--- config.mk ---
export PLATFORM = ihp-sg13g2
export DESIGN_NAME = bw_clk_gclk_center_nch
export DESIGN_NICKNAME = d
export VERILOG_FILES = /design/src/rtl/bw_clk_gclk_pkg.sv /design/src/rtl/bw_clk_gclk_div_ch.sv /design/src/rtl/bw_clk_gclk_center_nch.sv
export SDC_FILE = /design/constraint.sdc
export NUM_CORES = 1
export LEC_CHECK = 0
export BUFFER_PORTS_ARGS = -buffer_cell sg13g2_buf_2
export CORE_ASPECT_RATIO = 0.5
export CORE_MARGIN = 20
export CORE_UTILIZATION = 45
export DETAILED_ROUTE_END_ITERATION = 8
export HOLD_SLACK_MARGIN = 0.05
export PLACE_DENSITY_LB_ADDON = 0.08
export SKIP_CTS_REPAIR_TIMING = 1
export SYNTH_ARGS = -nofsm -noshare
export SYNTH_HDL_FRONTEND = slang
export SYNTH_SLANG_ARGS = --single-unit
--- constraint.sdc ---
create_clock -name clk -period 2.3 [get_ports clk]
set_input_delay 0.115 -clock clk [delete_from_list [all_inputs] [get_ports clk]]
set_output_delay 0.115 -clock clk [all_outputs]
set_load 0.05 [all_outputs]
--- src/rtl/bw_clk_gclk_pkg.sv ---
// Shared types and defaults for the gclk center divider channels.
package bw_clk_gclk_pkg;

    // Per-channel run state.
    //   OFF   : output held low, counter parked at zero
    //   RUN   : dividing normally
    //   DRAIN : run request gone while high; finish the high phase, then stop
    typedef enum logic [1:0] {
        OFF   = 2'd0,
        RUN   = 2'd1,
        DRAIN = 2'd2
    } ch_state_t;

    // Default divisor field width and ch_en synchroniser depth.
    localparam int DIVW_DEF        = 4;
    localparam int SYNC_STAGES_DEF = 2;

    // A channel counts as running whenever it still owns its output clock.
    function automatic logic is_active(input ch_state_t s);
        return (s != OFF);
    endfunction

endpackage

--- src/rtl/bw_clk_gclk_div_ch.sv ---
// One gclk channel: ch_en synchroniser, run/drain FSM, half-period counter
// and double-buffered divisor (pending -> active).
module bw_clk_gclk_div_ch
    import bw_clk_gclk_pkg::*;
#(
    parameter int DIVW        = DIVW_DEF,
    parameter int SYNC_STAGES = SYNC_STAGES_DEF
) (
    input  logic            clk,
    input  logic            arst_l,
    input  logic            en_i,
    input  logic [DIVW-1:0] div_i,
    input  logic            cfg_load_i,
    output logic            clk_o,
    output logic            sync_o,
    output logic            running_o,
    output logic            pend_o
);

    // Synchroniser chain for the asynchronous run request.
    logic [SYNC_STAGES-1:0] en_sync_q;
    logic                   en_s;

    // Channel state.
    ch_state_t       state_q, state_d;
    logic [DIVW-1:0] cnt_q, cnt_d;
    logic            clk_q, clk_d;
    logic            sync_q, sync_d;
    logic            running_q, running_d;

    // Configuration: pending divisor waits for a safe point, then becomes active.
    logic            pend_q, pend_d;
    logic [DIVW-1:0] div_pend_q, div_pend_d;
    logic [DIVW-1:0] div_act_q, div_act_d;

    // Combinational helpers.
    logic            hit_s;
    logic            fall_s;
    logic            apply_s;
    logic [DIVW-1:0] cnt_inc_s;

    assign en_s = en_sync_q[SYNC_STAGES-1];

    // Shift ch_en through the synchroniser flops.
    always_ff @(posedge clk or negedge arst_l) begin
        if (!arst_l) begin
            en_sync_q <= {SYNC_STAGES{1'b0}};
        end else begin
            en_sync_q <= {en_sync_q[SYNC_STAGES-2:0], en_i};
        end
    end

    // Next-state logic for the run FSM, the counter and the divided clock.
    always_comb begin
        state_d   = state_q;
        cnt_d     = cnt_q;
        clk_d     = clk_q;
        fall_s    = 1'b0;
        hit_s     = (cnt_q == div_act_q);
        cnt_inc_s = cnt_q + DIVW'(1'b1);

        case (state_q)
            OFF: begin
                // Output always restarts from low with a fresh half period.
                clk_d = 1'b0;
                cnt_d = {DIVW{1'b0}};
                if (en_s) begin
                    state_d = RUN;
                end else begin
                    state_d = OFF;
                end
            end

            RUN: begin
                if (!en_s && !clk_q) begin
                    // Stopping while low never produces a runt high pulse.
                    state_d = OFF;
                    clk_d   = 1'b0;
                    cnt_d   = {DIVW{1'b0}};
                end else begin
                    // Keep counting this cycle so the high phase is never cut short.
                    if (hit_s) begin
                        clk_d  = ~clk_q;
                        cnt_d  = {DIVW{1'b0}};
                        fall_s = clk_q;
                    end else begin
                        cnt_d = cnt_inc_s;
                    end
                    if (en_s) begin
                        state_d = RUN;
                    end else if (hit_s) begin
                        // High phase finishes exactly as the request drops.
                        state_d = OFF;
                    end else begin
                        state_d = DRAIN;
                    end
                end
            end

            DRAIN: begin
                // Output is high throughout DRAIN, so a hit is always the falling toggle.
                if (hit_s) begin
                    clk_d  = 1'b0;
                    cnt_d  = {DIVW{1'b0}};
                    fall_s = 1'b1;
                end else begin
                    cnt_d = cnt_inc_s;
                end
                if (en_s) begin
                    // Request came back: resume without disturbing the phase.
                    state_d = RUN;
                end else if (hit_s) begin
                    state_d = OFF;
                end else begin
                    state_d = DRAIN;
                end
            end

            default: begin
                state_d = OFF;
                clk_d   = 1'b0;
                cnt_d   = {DIVW{1'b0}};
            end
        endcase

        sync_d    = clk_d & ~clk_q;
        running_d = is_active(state_d);
    end

    // Pending/active divisor bookkeeping; a same-cycle load always wins.
    always_comb begin
        pend_d     = pend_q;
        div_pend_d = div_pend_q;
        div_act_d  = div_act_q;
        apply_s    = (state_q == OFF) || fall_s;

        if (apply_s && pend_q) begin
            div_act_d = div_pend_q;
            pend_d    = 1'b0;
        end else begin
            div_act_d = div_act_q;
        end

        if (cfg_load_i) begin
            pend_d     = 1'b1;
            div_pend_d = div_i;
        end else begin
            div_pend_d = div_pend_q;
        end
    end

    // Channel state and registered outputs.
    always_ff @(posedge clk or negedge arst_l) begin
        if (!arst_l) begin
            state_q   <= OFF;
            cnt_q     <= {DIVW{1'b0}};
            clk_q     <= 1'b0;
            sync_q    <= 1'b0;
            running_q <= 1'b0;
        end else begin
            state_q   <= state_d;
            cnt_q     <= cnt_d;
            clk_q     <= clk_d;
            sync_q    <= sync_d;
            running_q <= running_d;
        end
    end

    // Configuration registers.
    always_ff @(posedge clk or negedge arst_l) begin
        if (!arst_l) begin
            pend_q     <= 1'b0;
            div_pend_q <= {DIVW{1'b0}};
            div_act_q  <= {DIVW{1'b0}};
        end else begin
            pend_q     <= pend_d;
            div_pend_q <= div_pend_d;
            div_act_q  <= div_act_d;
        end
    end

    assign clk_o     = clk_q;
    assign sync_o    = sync_q;
    assign running_o = running_q;
    assign pend_o    = pend_q;

endmodule

--- src/rtl/bw_clk_gclk_center_nch.sv ---
// gclk center driver: NCH independent divided, gated clocks from one root clock.
module bw_clk_gclk_center_nch
    import bw_clk_gclk_pkg::*;
#(
    parameter int NCH         = 3,
    parameter int DIVW        = DIVW_DEF,
    parameter int SYNC_STAGES = SYNC_STAGES_DEF
) (
    input  logic                clk,
    input  logic                arst_l,
    input  logic [NCH-1:0]      ch_en,
    input  logic [NCH*DIVW-1:0] ch_div,
    input  logic                cfg_load,
    output logic [NCH-1:0]      clk_out,
    output logic [NCH-1:0]      sync_out,
    output logic [NCH-1:0]      ch_running,
    output logic                cfg_busy
);

    logic [NCH-1:0] pend_s;

    for (genvar i = 0; i < NCH; i++) begin : g_ch
        bw_clk_gclk_div_ch #(
            .DIVW        (DIVW),
            .SYNC_STAGES (SYNC_STAGES)
        ) u_ch (
            .clk        (clk),
            .arst_l     (arst_l),
            .en_i       (ch_en[i]),
            .div_i      (ch_div[i*DIVW +: DIVW]),
            .cfg_load_i (cfg_load),
            .clk_o      (clk_out[i]),
            .sync_o     (sync_out[i]),
            .running_o  (ch_running[i]),
            .pend_o     (pend_s[i])
        );
    end

    // Busy while any channel still holds an unapplied divisor (pend bits are flops).
    assign cfg_busy = |pend_s;

endmodule

Word-level counts from Yosys, hierarchy flattened --
Cells that the tools add are included.
Storage, ports and cells: bits in registers 60, input port bits 18, output and inout port bits 10, word-level logic and storage cells 124
Operators by class: add/sub/neg operators 3, equal/unequal tests 9, mux-type cells 54, bitwise operators 6, reductions and logical operators 25
Operator list (number):
- 2-to-1 mux 1 bit | 27
- 2-to-1 mux 4 bit | 6
- case mux 4 bit (2 select lines) | 3
- 2-to-1 mux 2 bit | 9
- case mux 2 bit (3 select lines) | 3
- adder 4 x 1 -> 4 bit, second input constant | 3
- equality test 4 bit | 3
- case mux 1 bit (2 select lines) | 6
- nonzero test 2 bit | 6
- equality test 2 x 1 -> 1 bit, second input constant | 3
- equality test 2 bit, second input constant | 3
- logical AND 1 bit | 6
- logical NOT 1 bit | 6
- logical NOT 2 bit | 3
- bitwise AND 1 bit | 3
- logical OR 1 bit | 3
- NOT 1 bit | 3
- OR reduction 3 bit | 1

Longest topological paths before layout --
depth after elaboration 8, gate-level depth with buffers 6, gate-level depth less buffers 5

By module --
From an unflattened synthesis, not the netlist that was laid out.
Unflattened totals: cell total of the unflattened synthesis 199, area, all modules 4514.2 µm²
Modules (own cells, without submodules):
- bw_clk_gclk_div_ch | times used 3, cells each 66, area each 1500.5 µm², sequential area each 979.8 µm²
- bw_clk_gclk_center_nch | times used 1, cells each 1, area each 12.7 µm², sequential area each 0.0 µm²

Worst setup path after synthesis --
No wires, ideal clock.
path kind register to register, start point register g_ch[2].u_ch.cnt_q[0], end point register g_ch[2].u_ch.div_act_q[0], setup time 0.118 ns, arrival time 0.864 ns, data required time 2.182 ns, slack 1.318 ns, cell stages (with the launch flop) 7, path buffers 1, clock period less this slack 0.982 ns, cells stage by stage dfrbpq_1 xnor2_1 nand4_1 buf_4 a21oi_2 a21oi_2 mux2_1
On the way: longest elaborated chain between the ends 6, elaborated cells on any way between the ends 7, classes of those cells eq/ne (1); mux (4); reduce/logical (2)
RTL lines:
- from (decl) | line bw_clk_gclk_div_ch.sv:26 | logic [DIVW-1:0] cnt_q, cnt_d;
- from (signal assigned) | line bw_clk_gclk_div_ch.sv:156 | cnt_q <= {DIVW{1'b0}};
- from (signal assigned) | line bw_clk_gclk_div_ch.sv:162 | cnt_q <= cnt_d;
- equality test 4 bit * | line bw_clk_gclk_div_ch.sv:59 | hit_s = (cnt_q == div_act_q);
- 2-to-1 mux 1 bit | line bw_clk_gclk_div_ch.sv:82 | if (hit_s) begin
- 2-to-1 mux 1 bit | line bw_clk_gclk_div_ch.sv:75 | if (!en_s && !clk_q) begin
- case mux 1 bit (2 select lines) * | line bw_clk_gclk_div_ch.sv:62 | case (state_q)
- logical OR 1 bit * | line bw_clk_gclk_div_ch.sv:135 | apply_s = (state_q == OFF) || fall_s;
- logical AND 1 bit * | line bw_clk_gclk_div_ch.sv:137 | if (apply_s && pend_q) begin
- to (signal assigned) | line bw_clk_gclk_div_ch.sv:174 | div_act_q <= {DIVW{1'b0}};
- to (signal assigned) | line bw_clk_gclk_div_ch.sv:178 | div_act_q <= div_act_d;
- to (decl) | line bw_clk_gclk_div_ch.sv:34 | logic [DIVW-1:0] div_act_q, div_act_d;
Mark *: on every way between the ends. The rest lies on a longest branch, timed or not. A chain may end at the register's enable or synchronous reset.

Worst setup path in the final report --
Ends and elaborated chain as after synthesis.

==> results.sh <==
export IMPL_status="complete, but fails checks"
export IMPL_violations="max-fanout violations"
export IMPL_antenna_found_initial=0
export IMPL_final_cells=269
export IMPL_reg2reg_to="g_ch[2].u_ch.div_act_q[0]$_DFFE_PN0P_"
export IMPL_ant_nets=0
export IMPL_r2r_slack_ns=1.03
export IMPL_synthCells=210
export IMPL_hold_viol_final=0
export IMPL_dpl_cell_count=233
export IMPL_grt_max_degree=17
export IMPL_setup_viol=0
export IMPL_initial_utilization_pct=47.4
export IMPL_utilization_pct=59.9
export IMPL_crit_top_cell="a21oi_2"
export IMPL_pwr_share_clk_pct=42.7
export IMPL_cp_arrival_ns=1.45
export IMPL_path_cells="xnor2_1 > nand4_1 > a21oi_2 > a21oi_2 > mux2_1"
export IMPL_firstDrtPassIters=4
export IMPL_grt_pass1_wl_mm=9.63
export IMPL_nNetsFinal=285
export IMPL_drt_total_wl_mm=6.15
export IMPL_cts_tree="built"
export IMPL_initialDrtViolationCount=27
export IMPL_die_area_mm2=0.0205
export IMPL_worst_pin_slew_ns=0.390
export IMPL_period_needed_ns=1.27
export IMPL_grt_pass1_vias=1585
export IMPL_holdWs_ns=0.0660
export IMPL_chipHeight_um=112
export IMPL_yosys_warnings=1
export IMPL_clock_root_buffer="buf_8"
export IMPL_power_switching_mw=0.567
export IMPL_leakage_nw=297
export IMPL_crit_path_end_kind="flip-flop"
export IMPL_grt_overflow=0
export IMPL_critPathLaunchType="flip-flop"
export IMPL_drt_wirelength_per_cell_um=22.9
export IMPL_switching_share_pct=17.0
export IMPL_crit_fanout=7
export IMPL_yosysSeqAreaShare_pct=63.7
export IMPL_cpLargestDelayFamily="simple AND/OR/NAND/NOR gates"
export IMPL_grt_usage_pct=4.34
export IMPL_synth_area_mm2=0.00462
export IMPL_clockBufferDepth=2
export IMPL_cpMaxStageDelayCell="nand4_1"
export IMPL_cts_htree_levels=4
export IMPL_clkTransAtPathRegs_ns=0.03
export IMPL_synth_seq_cells=60
export IMPL_clock_skew_ns=0.0103
export IMPL_dpl_hpwl_mm=4.36
export IMPL_synth_area_leader_cell="dfrbpq_1"
export IMPL_final_max_slew_viol_count=0
export IMPL_ioPinCount=28
export IMPL_io_buffers=27
export IMPL_die_w_um=183
export IMPL_n_tap_cell=0
export IMPL_rr_startpoint="g_ch[2].u_ch.cnt_q[0]$_DFF_PN0_"
export IMPL_cp_slowest_stage_delay_ns=0.35
export IMPL_vdd_drop_max_v=0.00608
export IMPL_diodes=0
export IMPL_hold_class="input pin to asynchronous set/reset pin"
export IMPL_synth_ff_type="dfrbpq_1"
export IMPL_synth_nets=228
export IMPL_rsz0062_at_grt="false"
export IMPL_drv_fanout=1
export IMPL_finalCritPeriodShare_pct=55.4
export IMPL_p_int_mw=2.76
export IMPL_drive_above_1_share_pct=20.4
export IMPL_insertion_delay_ns=0.29
export IMPL_critical_path_class="flip-flop to flip-flop"
export IMPL_r2r_cells=5
export IMPL_vias=1507
export IMPL_viasPerCell=5.60
export IMPL_yosys_top_cells_area="dfrbpq_1, mux2_1, xnor2_1, o21ai_1, nor2_1"
export IMPL_timing_critical_path_required_ns=2.48
export IMPL_gp_congestion=0.474
export IMPL_avgSynthCellArea_um2=22.0
export IMPL_pwr_share_seq_pct=49.3
export IMPL_critPathBufInv=0
export IMPL_synth_top_cell_area_share_pct=63.7
export IMPL_fin_setup_tns_ns=0
export IMPL_drc_errors=0
export IMPL_cts_buffers=17
export IMPL_drv_cap=0
export IMPL_fill_cells=458
export IMPL_combPwrFrac_pct=8.0
export IMPL_coreArea_mm2=0.00973
export IMPL_max_freq_mhz=785
export IMPL_rows=18
export IMPL_cts_sinks=60
export IMPL_slew_headroom_pct=84.5
export IMPL_cellPowerDensity_mw_per_mm2=571
export IMPL_ys_types=20
export IMPL_areaGrowthSynthToFinish_pct=26.3
-- final cells by class --
cell class / instances / area [um^2] / area share (%)
Inverter: 7 / 38.1 / 0.654
Clock buffer: 17 / 749 / 12.9
Timing Repair Buffer: 51 / 559 / 9.59
Multi-Input combinational cell: 130 / 1520 / 26.1
Clock inverter: 4 / 21.8 / 0.373
Sequential cell: 60 / 2940 / 50.4
-- how the worst max path moves through the flow --
stage                                                        to                             from  cells past startpoint  slack [ns]
after floorplan           g_ch[2].u_ch.div_act_q[0]$_DFFE_PN0P_  g_ch[2].u_ch.cnt_q[0]$_DFF_PN0_                      6        1.32
after global placement    g_ch[0].u_ch.div_act_q[0]$_DFFE_PN0P_  g_ch[0].u_ch.cnt_q[0]$_DFF_PN0_                      5        1.02
after detailed placement  g_ch[2].u_ch.div_act_q[3]$_DFFE_PN0P_  g_ch[2].u_ch.cnt_q[0]$_DFF_PN0_                      5        1.02
after CTS                 g_ch[2].u_ch.div_act_q[0]$_DFFE_PN0P_  g_ch[2].u_ch.cnt_q[0]$_DFF_PN0_                      5        1.00
after global routing      g_ch[0].u_ch.div_act_q[2]$_DFFE_PN0P_  g_ch[0].u_ch.cnt_q[0]$_DFF_PN0_                      5        0.90
final                     g_ch[2].u_ch.div_act_q[0]$_DFFE_PN0P_  g_ch[2].u_ch.cnt_q[0]$_DFF_PN0_                      5        1.03
-- stage by stage --
stage / instance area [um^2] / total power, mW / setup WS (ns)
after global placement: 4810 / 1.91 / 1.02
after CTS: 5580 / 3.35 / 1.00
after detailed placement: 4810 / 1.91 / 1.02
after floorplan: 4620 / 1.85 / 1.32
after global routing: 5830 / 3.43 / 0.903
final: 5830 / 3.33 / 1.03
-- cells in the mapped netlist (4+ instances only) --
cell and instances:
xnor2_1 15, xor2_1 6, buf_1 10, dfrbpq_1 60, nand2b_1 9, inv_1 7, nand3_1 4, mux2_1 24
o21ai_1 15, nand2_1 9, a21oi_2 6, and2_1 6, nor2_1 18
-- power groups by stage --
stage	clock network (mW)	registers (mW)	logic [mW]
6_report	1.42	1.64	0.267
5_1_grt	1.48	1.65	0.294
4_1_cts	1.45	1.64	0.255
3_5_place_dp	0	1.65	0.254
3_3_place_gp	0	1.65	0.253
2_1_floorplan	0	1.63	0.212
-- per-layer routing --
layer / share of wire, % / wire length [um] / global-route usage (%) / vias to the layer above
Metal2: 55 / 3400 / 10.6 / 645
Metal3: 45 / 2740 / 7.23 / 4
Metal5: 0 / 0 / 0 / -
Metal1: - / - / - / 858
Metal4: 0.16 / 10 / 0 / 0
-- flip-flops by register name, summed over array words and instances, names as in the netlist --
name	flops
g_ch.u_ch.clk_o	3
g_ch.u_ch.cnt_q	12
g_ch.u_ch.div_act_q	12
g_ch.u_ch.div_pend_q	12
g_ch.u_ch.en_sync_q	6
g_ch.u_ch.pend_o	3
g_ch.u_ch.running_o	3
g_ch.u_ch.state_q	6
g_ch.u_ch.sync_o	3
-- worst register-to-register path, stage by stage, from the launching register on --
cell,delay (ns)
dfrbpq_1,0.23
xnor2_1,0.12
nand4_1,0.35
a21oi_2,0.17
a21oi_2,0.14
mux2_1,0.16
-- kinds of logic after synthesis --
kind of cell / Yosys count / synth area share, %
and+or+nand+nor: 61 / 11.5
DFF: 60 / 63.7
AOI/OAI and AO/OA: 24 / 5.42
muxes: 24 / 9.43
xor gates and xnor gates: 21 / 6.60
buffers and inverters: 20 / 3.34
-- layout by cell type, fill, tap and decap left out --
cell type      instances
xor2_1                 6
mux2_1                24
dlygate4sd3_1         15
a21oi_2                6
nor2_1                18
or2_1                  3
xnor2_1               15
a21oi_1                3
buf_8                  1
nand3_1                4
nand2_1                9
nor3_2                 3
and2_1                 6
nand4_1                3
nor2b_1                3
dfrbpq_1              60
nand2b_1               9
o21ai_1               15
inv_1                 11
buf_1                  7
buf_2                 29
nor3_1                 3
buf_16                16
(Power assumes the default switching activity.)
